==> src/rtl/mem_stage_lsu_if.sv <==
// Bus bundle for the Memory-stage load/store unit: EX/MEM inputs,
// data RAM port and MEM/WB outputs. The LSU takes the slave side.
interface mem_stage_lsu_if #(
   parameter int ADDR_WIDTH = 8
);
   // EX/MEM register side
   logic                  in_valid;
   logic                  in_mem_read;
   logic                  in_mem_write;
   logic [15:0]           in_alu_result;
   logic [15:0]           in_store_data;
   logic [3:0]            in_rd;
   logic                  in_wre;
   // data RAM side
   logic [ADDR_WIDTH-1:0] ram_addr;
   logic [15:0]           ram_wdata;
   logic                  ram_we;
   logic                  ram_re;
   logic [15:0]           ram_rdata;
   // MEM/WB register side and pipeline control
   logic                  stall;
   logic                  out_valid;
   logic [15:0]           out_data;
   logic [3:0]            out_rd;
   logic                  out_wre;
   logic                  addr_err;

   modport master (
      output in_valid, in_mem_read, in_mem_write, in_alu_result,
             in_store_data, in_rd, in_wre, ram_rdata,
      input  ram_addr, ram_wdata, ram_we, ram_re,
             stall, out_valid, out_data, out_rd, out_wre, addr_err
   );

   modport slave (
      input  in_valid, in_mem_read, in_mem_write, in_alu_result,
             in_store_data, in_rd, in_wre, ram_rdata,
      output ram_addr, ram_wdata, ram_we, ram_re,
             stall, out_valid, out_data, out_rd, out_wre, addr_err
   );
endinterface

==> src/rtl/mem_stage_lsu.sv <==
// Memory-stage load/store unit. Stores are single-cycle RAM writes, loads
// stall the upstream pipeline for READ_LATENCY cycles while a synchronous
// RAM read completes, and non-memory ops pass the ALU result straight on.
module mem_stage_lsu #(
   parameter int ADDR_WIDTH   = 8,
   parameter int READ_LATENCY = 1
) (
   input  logic           clk,
   input  logic           reset,
   mem_stage_lsu_if.slave bus
);
   typedef enum logic {IDLE, WAIT} state_t;

   // READ_LATENCY-1 is at most 3
   localparam int CNT_W = 2;

   state_t           state;
   logic [CNT_W-1:0] lat_cnt;
   logic             addr_err_q;

   logic             is_load;
   logic             is_store;
   logic             out_of_range;
   logic             bad_access;

   logic             stall;
   logic             out_valid;
   logic [15:0]      out_data;
   logic             out_wre;
   logic             ram_we;
   logic             ram_re;

   // A load wins when both read and write are flagged; the store never fires.
   assign is_load      = bus.in_valid && bus.in_mem_read;
   assign is_store     = bus.in_valid && bus.in_mem_write && !bus.in_mem_read;
   assign out_of_range = (bus.in_alu_result >> ADDR_WIDTH) != '0;
   assign bad_access   = bus.in_valid &&
                         ((bus.in_mem_read && bus.in_mem_write) ||
                          ((bus.in_mem_read || bus.in_mem_write) && out_of_range));

   // Address/data/rd are pure wiring; the RAM only acts on the strobes.
   assign bus.ram_addr  = bus.in_alu_result[ADDR_WIDTH-1:0];
   assign bus.ram_wdata = bus.in_store_data;
   assign bus.out_rd    = bus.in_rd;

   assign bus.stall     = stall;
   assign bus.out_valid = out_valid;
   assign bus.out_data  = out_data;
   assign bus.out_wre   = out_wre;
   assign bus.ram_we    = ram_we;
   assign bus.ram_re    = ram_re;
   assign bus.addr_err  = addr_err_q;

   // Output decode: zero-latency for IDLE decisions, load data in WAIT;
   // everything held low while reset is asserted.
   always_comb begin
      stall     = 1'b0;
      out_valid = 1'b0;
      out_data  = '0;
      out_wre   = 1'b0;
      ram_we    = 1'b0;
      ram_re    = 1'b0;
      if (!reset) begin
         if (state == WAIT) begin
            if (lat_cnt == '0) begin
               out_valid = 1'b1;
               out_data  = bus.ram_rdata;
               out_wre   = bus.in_wre;
            end else begin
               stall = 1'b1;
            end
         end else if (bus.in_valid) begin
            if (is_load) begin
               if (out_of_range) begin
                  // Bad load still retires, writing zero to rd.
                  out_valid = 1'b1;
                  out_wre   = bus.in_wre;
               end else begin
                  ram_re = 1'b1;
                  stall  = 1'b1;
               end
            end else if (is_store) begin
               out_valid = 1'b1;
               out_data  = bus.in_alu_result;
               ram_we    = !out_of_range;
            end else begin
               out_valid = 1'b1;
               out_data  = bus.in_alu_result;
               out_wre   = bus.in_wre;
            end
         end
      end
   end

   // Load sequencer and sticky error flag; upstream inputs are frozen
   // while stalled, so the load's rd/wre are still present in WAIT.
   always_ff @(posedge clk) begin
      if (reset) begin
         state      <= IDLE;
         lat_cnt    <= '0;
         addr_err_q <= 1'b0;
      end else begin
         case (state)
            IDLE: begin
               if (bad_access)
                  addr_err_q <= 1'b1;
               if (is_load && !out_of_range) begin
                  state   <= WAIT;
                  lat_cnt <= CNT_W'(READ_LATENCY - 1);
               end
            end
            WAIT: begin
               if (lat_cnt == '0)
                  state <= IDLE;
               else
                  lat_cnt <= lat_cnt - CNT_W'(1);
            end
            default: state <= IDLE;
         endcase
      end
   end
endmodule

==> src/flat_wrapper.sv <==
// flat-port wrapper written by rule: the top's interface ports become plain ports
module mem_stage_lsu_flat 
#(
   parameter int ADDR_WIDTH   = 8,
   parameter int READ_LATENCY = 1
)
  (clk, reset, bus_in_valid, bus_in_mem_read, bus_in_mem_write, bus_in_alu_result, bus_in_store_data, bus_in_rd, bus_in_wre, bus_ram_rdata, bus_ram_addr, bus_ram_wdata, bus_ram_we, bus_ram_re, bus_stall, bus_out_valid, bus_out_data, bus_out_rd, bus_out_wre, bus_addr_err);
  mem_stage_lsu_if #(.ADDR_WIDTH(ADDR_WIDTH)) bus_i ();
  input  logic clk;
  input  logic reset;
  input wire logic [$bits(bus_i.in_valid)-1:0] bus_in_valid;
  input wire logic [$bits(bus_i.in_mem_read)-1:0] bus_in_mem_read;
  input wire logic [$bits(bus_i.in_mem_write)-1:0] bus_in_mem_write;
  input wire logic [$bits(bus_i.in_alu_result)-1:0] bus_in_alu_result;
  input wire logic [$bits(bus_i.in_store_data)-1:0] bus_in_store_data;
  input wire logic [$bits(bus_i.in_rd)-1:0] bus_in_rd;
  input wire logic [$bits(bus_i.in_wre)-1:0] bus_in_wre;
  input wire logic [$bits(bus_i.ram_rdata)-1:0] bus_ram_rdata;
  output wire logic [$bits(bus_i.ram_addr)-1:0] bus_ram_addr;
  output wire logic [$bits(bus_i.ram_wdata)-1:0] bus_ram_wdata;
  output wire logic [$bits(bus_i.ram_we)-1:0] bus_ram_we;
  output wire logic [$bits(bus_i.ram_re)-1:0] bus_ram_re;
  output wire logic [$bits(bus_i.stall)-1:0] bus_stall;
  output wire logic [$bits(bus_i.out_valid)-1:0] bus_out_valid;
  output wire logic [$bits(bus_i.out_data)-1:0] bus_out_data;
  output wire logic [$bits(bus_i.out_rd)-1:0] bus_out_rd;
  output wire logic [$bits(bus_i.out_wre)-1:0] bus_out_wre;
  output wire logic [$bits(bus_i.addr_err)-1:0] bus_addr_err;
  assign bus_i.in_valid = bus_in_valid;
  assign bus_i.in_mem_read = bus_in_mem_read;
  assign bus_i.in_mem_write = bus_in_mem_write;
  assign bus_i.in_alu_result = bus_in_alu_result;
  assign bus_i.in_store_data = bus_in_store_data;
  assign bus_i.in_rd = bus_in_rd;
  assign bus_i.in_wre = bus_in_wre;
  assign bus_i.ram_rdata = bus_ram_rdata;
  assign bus_ram_addr = bus_i.ram_addr;
  assign bus_ram_wdata = bus_i.ram_wdata;
  assign bus_ram_we = bus_i.ram_we;
  assign bus_ram_re = bus_i.ram_re;
  assign bus_stall = bus_i.stall;
  assign bus_out_valid = bus_i.out_valid;
  assign bus_out_data = bus_i.out_data;
  assign bus_out_rd = bus_i.out_rd;
  assign bus_out_wre = bus_i.out_wre;
  assign bus_addr_err = bus_i.addr_err;
  mem_stage_lsu #(.ADDR_WIDTH(ADDR_WIDTH), .READ_LATENCY(READ_LATENCY)) u_core (.clk(clk), .reset(reset), .bus(bus_i));
endmodule
==> config.mk <==
export PLATFORM = asap7
export DESIGN_NAME = mem_stage_lsu_flat
export DESIGN_NICKNAME = d
export VERILOG_FILES = /design/src/rtl/mem_stage_lsu_if.sv /design/src/rtl/mem_stage_lsu.sv /design/src/flat_wrapper.sv
export SDC_FILE = /design/constraint.sdc
export NUM_CORES = 1
export LEC_CHECK = 0
export BUFFER_PORTS_ARGS = -buffer_cell BUFx3_ASAP7_75t_R
export CORE_MARGIN = 1
export CORE_UTILIZATION = 30
export CORNER = BC
export DETAILED_ROUTE_END_ITERATION = 10
export MAX_ROUTING_LAYER = M5
export PLACE_DENSITY = 0.91
export SYNTH_ARGS = -nofsm -noshare
export SYNTH_HDL_FRONTEND = slang
export SYNTH_SLANG_ARGS = --single-unit
==> constraint.sdc <==
# times in ps, capacitances in fF
create_clock -name clk -period 160 [get_ports clk]
set_input_delay 8 -clock clk [delete_from_list [all_inputs] [get_ports clk]]
set_output_delay 8 -clock clk [all_outputs]
set_load 3 [all_outputs]
Yosys cells after proc, flatten, opt, wreduce, memory -nomap -nowiden

Cells that the tools add are included.

Register bits: 4
Latch bits: 0
Memory bits (writable): 0
Memory bits (read-only): 0
Bits of input ports: 58
Output and inout port bits: 50
Logic and storage cells: 58
Memories kept: 0

Add/sub/neg operators: 1
Multiply operators: 0
Divide/modulo/power cells: 0
$lt $le $gt $ge: 0
Eq/ne operators: 2
Shifts and indexed selects: 0
Multiplexer cells: 36
Bitwise gates (word level): 1
Reduce and logical (&&, ||, !) cells: 15

Operator list:

| operator                                                                | number |
|---|---|
| 16-bit 2-to-1 mux                                                       | 5 |
| 1-bit 2-to-1 mux                                                        | 27 |
| 16-bit nonzero test                                                     | 1 |
| 1-bit logical AND                                                       | 7 |
| 2-bit 2-to-1 mux                                                        | 2 |
| 2-bit case mux with 2 select lines                                      | 1 |
| 2-bit AND reduction                                                     | 2 |
| 1-bit zero test                                                         | 2 |
| 2-bit zero test                                                         | 1 |
| 1-bit logical OR                                                        | 2 |
| 2-bit by 1-bit inequality test with 1-bit output, second input constant | 1 |
| 2-bit inequality test, second input constant                            | 1 |
| 1-bit case mux with 2 select lines                                      | 1 |
| 2-bit by 1-bit subtractor with 2-bit output, second input constant      | 1 |
| 1-bit inverter                                                          | 1 |

Depth between registers and ports, before layout

Gate-level depths: netlist of run 1.

Word-level depth: 7
Gate-level depth with buffers: 4
Depth with buffers taken out: 4

Worst setup path before layout of run 1

OpenSTA, ideal clock, no wires.

Path type: register to output
Start: register u_core.state
End: output port bus_out_data[10]
Data arrival time: 146.1 ps
Slack: 5.9 ps
Cell stages (with the launch flop): 5
Buffers on the path: 2
Cell sequence: DFFHQNx1 BUFx2 AND4x1 BUFx2 AO32x1

Cells in the longest elaborated chain, start to end: 2

RTL lines:

| item                   | line                 | RTL |
|---|---|---|
| from (decl)            | mem_stage_lsu.sv:17  | `state_t state;` |
| from (signal assigned) | mem_stage_lsu.sv:99  | `state <= IDLE;` |
| from (signal assigned) | mem_stage_lsu.sv:108 | `state <= WAIT;` |
| from (signal assigned) | mem_stage_lsu.sv:114 | `state <= IDLE;` |
| 16-bit 2-to-1 mux      | mem_stage_lsu.sv:64  | `if (state == WAIT) begin` |
| 16-bit 2-to-1 mux      | mem_stage_lsu.sv:63  | `if (!reset) begin` |
| to (decl)              | flat_wrapper.sv:25   | `output wire logic [$bits(bus_i.out_data)-1:0] bus_out_data;` |

No other way between the ends.

Final worst setup path of run 1

Start: register u_core.state
End: output port bus_out_data[2]

Same word-level chain as after synthesis.

==> impl_results.md, run 1 <==
* Max-cap violations at 0
* Layer carrying the most global-route usage: M2
* Commonest non-fill, non-tap cell in the layout: BUFx3
* Final hold vios at 0
* Slowest cell delay on critical path at between 40 and 50 ps
* RSZ-0062 raised after global routing: true
* DP Worst Slack at around 11 ps
* M3 usage at 12.2%
* Maximum clock insertion buffer count at 2
* Total gr overflow at 0
* Initial Util at a little under a third
* Diode count at 0
* Vert. Die Dim at about 7.3 um
* Pin count of the biggest net entering global routing at 23
* Total power at about 150 uW
* Antenna viol nets, final at 0
* Final period utilization at 105%
* Worst reg2reg setup slack at about 44 ps
* Worst endpoint data arrival time at between 150 and 200 ps
* I/O pins at 108
* Top post-synthesis cells by area: BUFx2 (29%), AO32x1 (22%), DFFHQNx1 (14%)
* CTS tree: done
* Yosys warnings at 1
* Most used cell, CP: BUFx3
* Hold WC Path Type: in -> reg
* Post-Route Setup TNS at -121 ps
* Final setup vio count at 18
* CP bufs+invs at 3
* Clk_skew at ~0.84 ps
* Syn Inst Count at 86
* Mapped Area at 8.54 sq um
* Wirelength per Cell at 1.90 um
* Worst-path cell chain: BUFx3, AND4x1, BUFx6f, AO32x1, BUFx3
* GP Congestion at ~0.5
* M4 Usage GRT at 4.59%
* Post-synthesis sequential area ratio at between 10% and 20%
* Routed vias/inst at about 6.2
* Worst Slack Setup Final at -8.28 ps
* Clk slew on worst S/H paths at 7 ps
* Max IR drop VDD at approximately 0.0030 V
* Total CTS buffers at 3
* Port bufs at 67
* Share of cells above drive strength 1 at around two thirds
* M2 WL at 88 um
* Failing checks: negative setup slack
* Area leader, netlist: BUFx2
* Crit path time final at around 170 ps
* Critical Path Source Type: flop
* Worst-Margin Slew at 37.3 ps
* Synth top area share at 29.0%
* CORE AREA at approximately 27 sq um
* Fin. max-slew vios at 0
* Pleak at about 10 nW
* Crit path max-delay family: buffers and inverters
* M3 Wirelength at 137 um
* M4 WL at ~50 um
* Clock Latency Late Sink at around 25 ps
* Nets@finish at ~190
* Residual DRC at 0
* Mapped Nets at 144
* Pwr per Cell Area at around 11000 nW/um^2
* Die Area at 53.8 sq um
* Post-route cell area at around 15 sq um
* Vias at approximately 1.1k
* Overall routed net length at 323 um
* Global routing usage on M2 at approximately 12%
* Post-detail-place hpwl at roughly 270 um
* Drt pass-1 iters at 3
* Max stage delay cell, worst path: DFFHQNx1
* Most frequent cells in the layout: BUFx3 (70), AO32x1 (16), INVx1 (7)
* Rows at 19
* Global-route wire length before repair at between 400 and 500 um
* Synth cell types at 17
* Rel. slew slack at around nine tenths
* H-tree levels at 1
* TritonCTS Sinks at 4
* Final hold slack at around 3.3 ps
* All-layer global routing usage at under 10%
* Crit end category: output pin
* Root Driver: BUFx2
* DP Area at roughly 14 sq um
* Fmax at slightly below 6000 MHz
* Worst EP required at 152 ps
* Avg Cell Area, Syn at approximately 0.099 sq um
* Die W at 7.34 um
* Crit Path Category: reg -> out
* Critical Path Fanout Max at 17
* Iteration-0 DRC Markers at 41
* Vias in the first global route at 1050
* Yosys reg bits at 4
* Status: complete, but fails checks
* Syn-to-layout area delta at 70.6%
## power by group
part	leakage, nW	total [mW]	internal [mW]	switching (mW)
combinational	9.63	0.0757	0.0452	0.0305
clock	0.130	0.0391	0.0246	0.0144
sequential	0.654	0.0393	0.0390	0.000226
total	10.4	0.154	0.109	0.0451
## synth_stat cells
master and count:
AO32x1 16, OR2x2 1, AOI211x1 3, NAND2x1 2, OA21x2 1, AND5x1 1
AO21x1 3, OR4x2 2, OA22x2 1, INVx1 7, BUFx2 34, NOR2x1 1
DFFHQNx1 4, OA211x2 2, OR4x1 1, AND3x1 4, AND4x1 3
## per-layer routing
layer	share of wire (%)	vias up
M7	0	-
M6	0	0
M5	14	0
M4	15	73
M3	42	89
M2	27	501
M1	-	392
## repair_timing
item / CTS / global route
gates resized for setup: 5 / 7
pin swaps: 1 / 1
setup endpoints to repair: 19 / 20
hold endpoints to repair: 2 / 0
hold buffers: 1 / 0
cloned: 1 / 0
setup buffers: 1 / 0
## per-stage QoR
stage          utilization, %  instances
2_1_floorplan               -         86
3_3_place_gp             50.3        164
3_5_place_dp             50.3        164
4_1_cts                  52.5        170
5_1_grt                  53.7        170
6_report                 53.7        170
## flip-flops by register name, indices dropped and copies added, names as in the netlist
register	flops
u_core.lat_cnt	2
u_core.bus.addr_err	1
u_core.state	1
## cells by family (layout without fill, tap and decap cells)
group | Yosys count | in the layout | synth area share, %
buffers and inverters | 41 | 87 | 32.6
DFF | 4 | 4 | 13.7
AOI/OAI and AO/OA | 26 | 26 | 36.7
and+or+nand+nor | 15 | 15 | 17.1
## worst min-delay path: stages
cell and delay (ps):
BUFx2 10, BUFx3 13, AOI211x1 7
## area by class of cell
cell class / count / area (sq um)
repair buffers: 77 / 7.07
flip-flops and latches: 4 / 1.17
well taps: 38 / 1.11
fillers: 137 / 12.6
inverters: 7 / 0.306
clock buffers: 3 / 0.219
multi-input cells: 41 / 4.71
## final timing paths
| check | to | startpoint | depth (start not counted) |
|---|---|---|---|
| min | u_core.lat_cnt[1] | reset | 3 |
| min reg2reg | u_core.lat_cnt[1] | u_core.lat_cnt[1] | 1 |
| max reg2reg | u_core.bus.addr_err | u_core.state | 4 |
| max | bus_out_data[2] | u_core.state | 5 |
Power figures use the tool's default switching activity.
==> run 2, diff against run 1 <==
--- a/config.mk
+++ b/config.mk
@@ -10,6 +10,7 @@
 export CORE_UTILIZATION = 30
 export CORNER = BC
 export DETAILED_ROUTE_END_ITERATION = 10
+export GPL_TIMING_DRIVEN = 0
 export MAX_ROUTING_LAYER = M5
 export PLACE_DENSITY = 0.91
 export SYNTH_ARGS = -nofsm -noshare
==> constraint.sdc (replaced) <==
# times in ps, capacitances in fF
create_clock -name clk -period 160 [get_ports clk]
set_input_delay 8 -clock clk [delete_from_list [all_inputs] [get_ports clk]]
set_output_delay 8 -clock clk [all_outputs]
set_load 5 [all_outputs]
==> run 2 against run 1 <==
Compared with the run above:
- the run still ends with negative setup slack unresolved
- via count up 18%
- count of clock-buffer cells in the layout unchanged
- sequential share of layout area down 1.5 points
- sequential power about the same
- largest cell class unchanged
- setup slack worse by 4.8 ps
- core utilization up 13 points
- die area unchanged
- highest routed layer unchanged
- fmax down 2.8%
==> impl_results.md, run 2 (synthesized netlist as in run 1, its figures left out) <==
* Area of the multi-input gates at 4.61 sq um
* Worst-path cell chain: BUFx6f, AND4x2, BUFx6f, AO32x1, BUFx3
* GP Congestion at roughly 0.51
* Worst setup path start: u_core.state
* H-tree levels at 1
* Syn-to-layout area delta at 111%
* Clk slew on worst S/H paths at approximately 7.2 ps
* TritonCTS Sinks at 4
* Gate power share at approximately 62%
* RSZ-0062 raised after global routing: true
* Register area at 1.17 sq um
* Post-route cell area at between 15 and 20 sq um
* CP bufs+invs at 3
* Total gr overflow at 0
* Worst endpoint data arrival time at around 170 ps
* FILL cells at about 160
* Post-detail-place hpwl at 328 um
* Clk_skew at between 0.7 and 0.8 ps
* Initial Util at between 30% and 40%
* Max stage delay cell, worst path: DFFHQNx1
* NetSw at approximately 76 uW
* Pleak at roughly 12 nW
* Rows at 19
* Diode count at 0
* Overall routed net length at roughly 370 um
* Most frequent cells in the layout: BUFx3 (89), BUFx2 (34), AO32x1 (16)
* Residual DRC at 0
* Die W at about 7.3 um
* Rel. slew slack at approximately 90%
* RR Startpoint: u_core.state
* Vias at 1250
* Routed vias/inst at a little under 6
* Final period utilization at 108%
* M3 Wirelength at around 150 um
* M2 WL at about 110 um
* Total CTS buffers at 3
* Clock Latency Late Sink at 25 ps
* Placed insts at ~210
* Global-route wire length before repair at between 500 and 600 um
* Post-Route Setup TNS at -206 ps
* I/O pins at 108
* Drt pass-1 iters at 3
* Crit path time final at roughly 170 ps
* Wirelength per Cell at around 1.7 um
* Root Driver: BUFx2
* Port bufs at 87
* Worst Slack Setup Final at -13.1 ps
* Vias in the first global route at 1369
* Crit Path Category: reg -> out
* Clk pwr share at a little under a fifth
* CORE AREA at between 20 and 30 sq um
* Pwr per Cell Area at around 12000 nW/um^2
* Slowest cell delay on critical path at between 40 and 50 ps
* Commonest non-fill, non-tap cell in the layout: BUFx3
* Die Area at ~54 sq um
* Seq pwr share at between 10% and 20%
* Crit path max-delay family: buffers and inverters
* Critical hold path startpoint: reset
* Share of cells above drive strength 1 at 75.4%
* M4 WL at between 40 and 50 um
* Max FFs per register at 2
* Max IR drop VDD at 0.00566 V
* Final setup vio count at 19
* Int Power at around 130 uW
* Critical Path Fanout Max at 10
* Max-cap violations at 0
* Vert. Die Dim at 7.34 um
* Crit end category: output pin
* Finished Layout Cells at about 220
* DP Area at approximately 17 sq um
* Critical Path Source Type: flop
* Switching Share at 36.3%
* Pin count of the biggest net entering global routing at 11
* All-layer global routing usage at 10.8%
* Status: complete, but fails checks
* Fmax at roughly 5800 MHz
* Largest Register: u_core.lat_cnt
* Worst EP required at 152 ps
* Hold WC Path Type: in -> reg
* Fin. max-slew vios at 0
* Antenna viol nets, final at 0
* Worst-Margin Slew at ~27 ps
* Failing checks: negative setup slack
* Iteration-0 DRC Markers at 43
* Maximum clock insertion buffer count at 2
* CTS tree: done
* Most used cell, CP: BUFx6f
* Nets@finish at about 240
* Final hold vios at 0
-- run 2: changes by cell type in the layout (fill, tap and decap cells not counted), sizes merged --
cell,change
BUF,+47
-- run 2: layer usage --
metal	part of all wire [%]	GRT usage (%)
M2	30	15.1
M3	42	15.3
M4	12	4.03
M5	16	6.75
M6	0	-
M7	0	-
-- run 2: power by group through the flow --
stage          Sequential [mW]  Combinational, mW  Clock [mW]
2_1_floorplan           0.0400             0.0645           0
3_3_place_gp            0.0400              0.127           0
3_5_place_dp            0.0400              0.128           0
4_1_cts                 0.0393              0.130      0.0404
5_1_grt                 0.0392              0.134      0.0431
6_report                0.0393              0.130      0.0401
-- run 2: worst register-to-register path: cells and delay by family (launching register included) --
| family | cells | stage delay, ps |
|---|---|---|
| buf+inv | 2 | 34 |
| flops | 1 | 41 |
| compound gates | 2 | 44 |
-- run 2: stage by stage --
step	power (mW)	setup WS [ps]	hold WS, ps	utilization (%)
6_report	0.210	-13.1	3.45	66.4
3_3_place_gp	0.167	-12.7	17.6	63.6
3_5_place_dp	0.168	-14.4	18.6	63.6
2_1_floorplan	0.104	0.218	3.26	-
5_1_grt	0.216	-16.4	3.81	66.4
4_1_cts	0.210	-11.3	3.19	66.1
-- run 2: repair_timing --
action                                  4_1_cts  5_1_grt
hold endpoints to repair                      2        0
hold buffers                                  1        0
pin swaps                                     1        8
setup buffers                                 2        0
resized for setup                             7        3
endpoints found under the setup margin       19       19
-- run 2: path summary, 6_finish.rpt --
check,to,slack (ps),depth (start not counted)
max,bus_out_data[7],-13,5
min,u_core.state,3,3
max reg2reg,u_core.bus.addr_err,36,4
min reg2reg,u_core.lat_cnt[1],42,1
-- run 2: final cells by class --
class	count	area share, %
Buffer	34	15.0
Clock buffer	3	1.21
Inverter	7	1.70
Multi-Input combinational cell	41	25.5
Sequential cell	4	6.47
Tap cell	38	6.14
Timing Repair Buffer	90	43.9
==> run 3, diff against run 2 <==
--- a/config.mk
+++ b/config.mk
@@ -7,12 +7,12 @@
 export LEC_CHECK = 0
 export BUFFER_PORTS_ARGS = -buffer_cell BUFx3_ASAP7_75t_R
 export CORE_MARGIN = 1
-export CORE_UTILIZATION = 30
+export CORE_UTILIZATION = 33
 export CORNER = BC
 export DETAILED_ROUTE_END_ITERATION = 10
 export GPL_TIMING_DRIVEN = 0
 export MAX_ROUTING_LAYER = M5
-export PLACE_DENSITY = 0.91
+export PLACE_DENSITY = 0.95
 export SYNTH_ARGS = -nofsm -noshare
 export SYNTH_HDL_FRONTEND = slang
 export SYNTH_SLANG_ARGS = --single-unit
==> constraint.sdc (replaced) <==
# times in ps, capacitances in fF
create_clock -name clk -period 220 [get_ports clk]
set_input_delay 11 -clock clk [delete_from_list [all_inputs] [get_ports clk]]
set_output_delay 11 -clock clk [all_outputs]
set_load 5 [all_outputs]
==> run 3 against run 2 <==
Compared with the run above:
- the flow now finishes without violations
- final cell count down 1.8%
- first-iteration DRC count down 56%
- hold slack better by 2.7 ps
- global-route usage up 1.0 points
- clock power down 28%
- clock skew about the same
- count of clock-buffer cells in the layout unchanged
- cell area down 3.0%
- setup slack better by 23 ps
- total power down 28%
- largest cell class unchanged
- largest power group unchanged
==> impl_results.md, run 3 (synthesized netlist as in run 1, its figures left out) <==
* Clk slew on worst S/H paths at between 7 and 8 ps
* Hold WC Path Type: in -> reg
* I/O pins at roughly 110
* Post_cts resized at 0
* Worst reg2reg setup slack at about 110 ps
* Die Area at ~50 sq um
* Clock Latency Late Sink at roughly 25 ps
* Syn-to-layout area delta at 105%
* CTS tree: done
* Int Power at roughly 96 uW
* Crit Path Category: reg -> out
* Seq pwr share at between 10% and 20%
* Crit path time final at 210 ps
* DP Area at roughly 17 sq um
* Residual DRC at 0
* Wirelength per Cell at between 1.5 and 2 um
* Critical Path Source Type: flop
* Die W at 7.09 um
* Critical Path Fanout Max at 10
* Pleak at ~12 nW
* Fmax at ~4800 MHz
* Max IR drop VDD at around 0.0026 V
* Nets@finish at 237
* Pin count of the biggest net entering global routing at 11
* Port bufs at between 80 and 90
* Root Driver: BUFx2
* Share of cells above drive strength 1 at between 70% and 80%
* Pwr per Cell Area at ~8700 nW/um^2
* Antenna viol nets, final at 0
* Post-detail-place hpwl at about 330 um
* RSZ-0062 raised after global routing: false
* Initial Util at a little over a third
* Diode count at 0
* Post-route cell area at around 17 sq um
* Clk pwr share at roughly a fifth
* Drt pass-1 iters at 2
* Gate power share at 62.0%
* Commonest non-fill, non-tap cell in the layout: BUFx3
* GP Congestion at 0.591
* FILL cells at roughly 150
* Total CTS buffers at 3
* Final period utilization at 95.5%
* Crit end category: output pin
* NetSw at between 50 and 60 uW
* Max FFs per register at 2
* Register area at about 1.2 sq um
* Worst EP required at approximately 210 ps
* Post-Route Setup TNS at 0 ps
* Overall routed net length at 380 um
* Vias in the first global route at about 1.4k
* Fin. max-slew vios at 0
* Switching Share at 36.7%
* Most frequent cells in the layout: BUFx3 (87), BUFx2 (38), AO32x1 (16)
* Routed vias/inst at approximately 6
* Largest Register: u_core.lat_cnt
* Worst endpoint data arrival time at between 150 and 200 ps
* TritonCTS Sinks at 4
* Rel. slew slack at between 80% and 90%
* Max-cap violations at 0
* Worst-Margin Slew at between 30 and 40 ps
* Final hold vios at 0
* Vias at 1272
* Rows at 18
* Status: finished, final reports clean
* Iteration-0 DRC Markers at 19
* Vert. Die Dim at ~7.1 um
* Final setup vio count at 0
* Total gr overflow at 0
* Global-route wire length before repair at approximately 600 um
* H-tree levels at 1
* Clk_skew at ~0.8 ps
* CORE AREA at approximately 24 sq um
* All-layer global routing usage at 11.9%
* Area of the multi-input gates at about 4.6 sq um
* Maximum clock insertion buffer count at 2
run 3: changes by cell type in the layout (fill, tap and decap cells not counted), sizes merged:
cell,delta
BUF,-2
run 3: final cells by class:
| class | count | area share [%] |
|---|---|---|
| plain buffers | 34 | 14.2 |
| inverters | 7 | 1.75 |
| clock buffers | 3 | 1.25 |
| multi-input cells | 41 | 26.3 |
| flip-flops and latches | 4 | 6.67 |
| repair buffers | 88 | 43.9 |
| well taps | 36 | 6.00 |
run 3: power groups by stage:
| stage | combinational (mW) | clock (mW) | sequential [mW] |
|---|---|---|---|
| after global routing | 0.0965 | 0.0314 | 0.0285 |
| after global placement | 0.0926 | 0 | 0.0291 |
| after CTS | 0.0943 | 0.0293 | 0.0285 |
| final | 0.0939 | 0.0290 | 0.0285 |
| after detailed placement | 0.0935 | 0 | 0.0291 |
| after floorplan | 0.0469 | 0 | 0.0291 |
run 3: stage by stage:
step	util, %	hold WS [ps]	setup slack, ps	instances	total power, mW
5_1_grt	71.7	6.02	3.46	213	0.156
3_5_place_dp	70.5	21.4	40.4	209	0.123
2_1_floorplan	-	6.26	57.2	86	0.0760
6_report	71.7	6.17	9.94	213	0.151
4_1_cts	71.7	6.00	12.9	213	0.152
3_3_place_gp	70.5	20.7	43.8	209	0.122
run 3: repair_timing:
item | in CTS | in global routing
endpoints found under the hold margin | 2 | 0
setup buffers | 0 | 0
hold buffers | 1 | 0
endpoints found under the setup margin | 0 | 0
run 3: path summary, 6_finish.rpt:
check	start	end	cells after the start
worst min register to register	u_core.lat_cnt[1]	u_core.lat_cnt[1]	1
worst max register to register	u_core.state	u_core.bus.addr_err	3
worst max-delay path	u_core.state	bus_out_data[2]	5
worst min-delay path	reset	u_core.state	3
run 3: critical path: stages (launching register included):
cell and delay [ps]:
DFFHQNx1 38, BUFx2 26, AND4x1 39, BUFx2 28, AO32x1 23, BUFx3 17
run 3: per-layer routing:
metal,vias up,GRT usage (%),wire [um]
M7,-,-,0
M6,0,-,0
M5,0,5.29,40
M4,52,3.34,51
M3,140,16.6,153
M2,598,19.7,135
M1,482,-,-
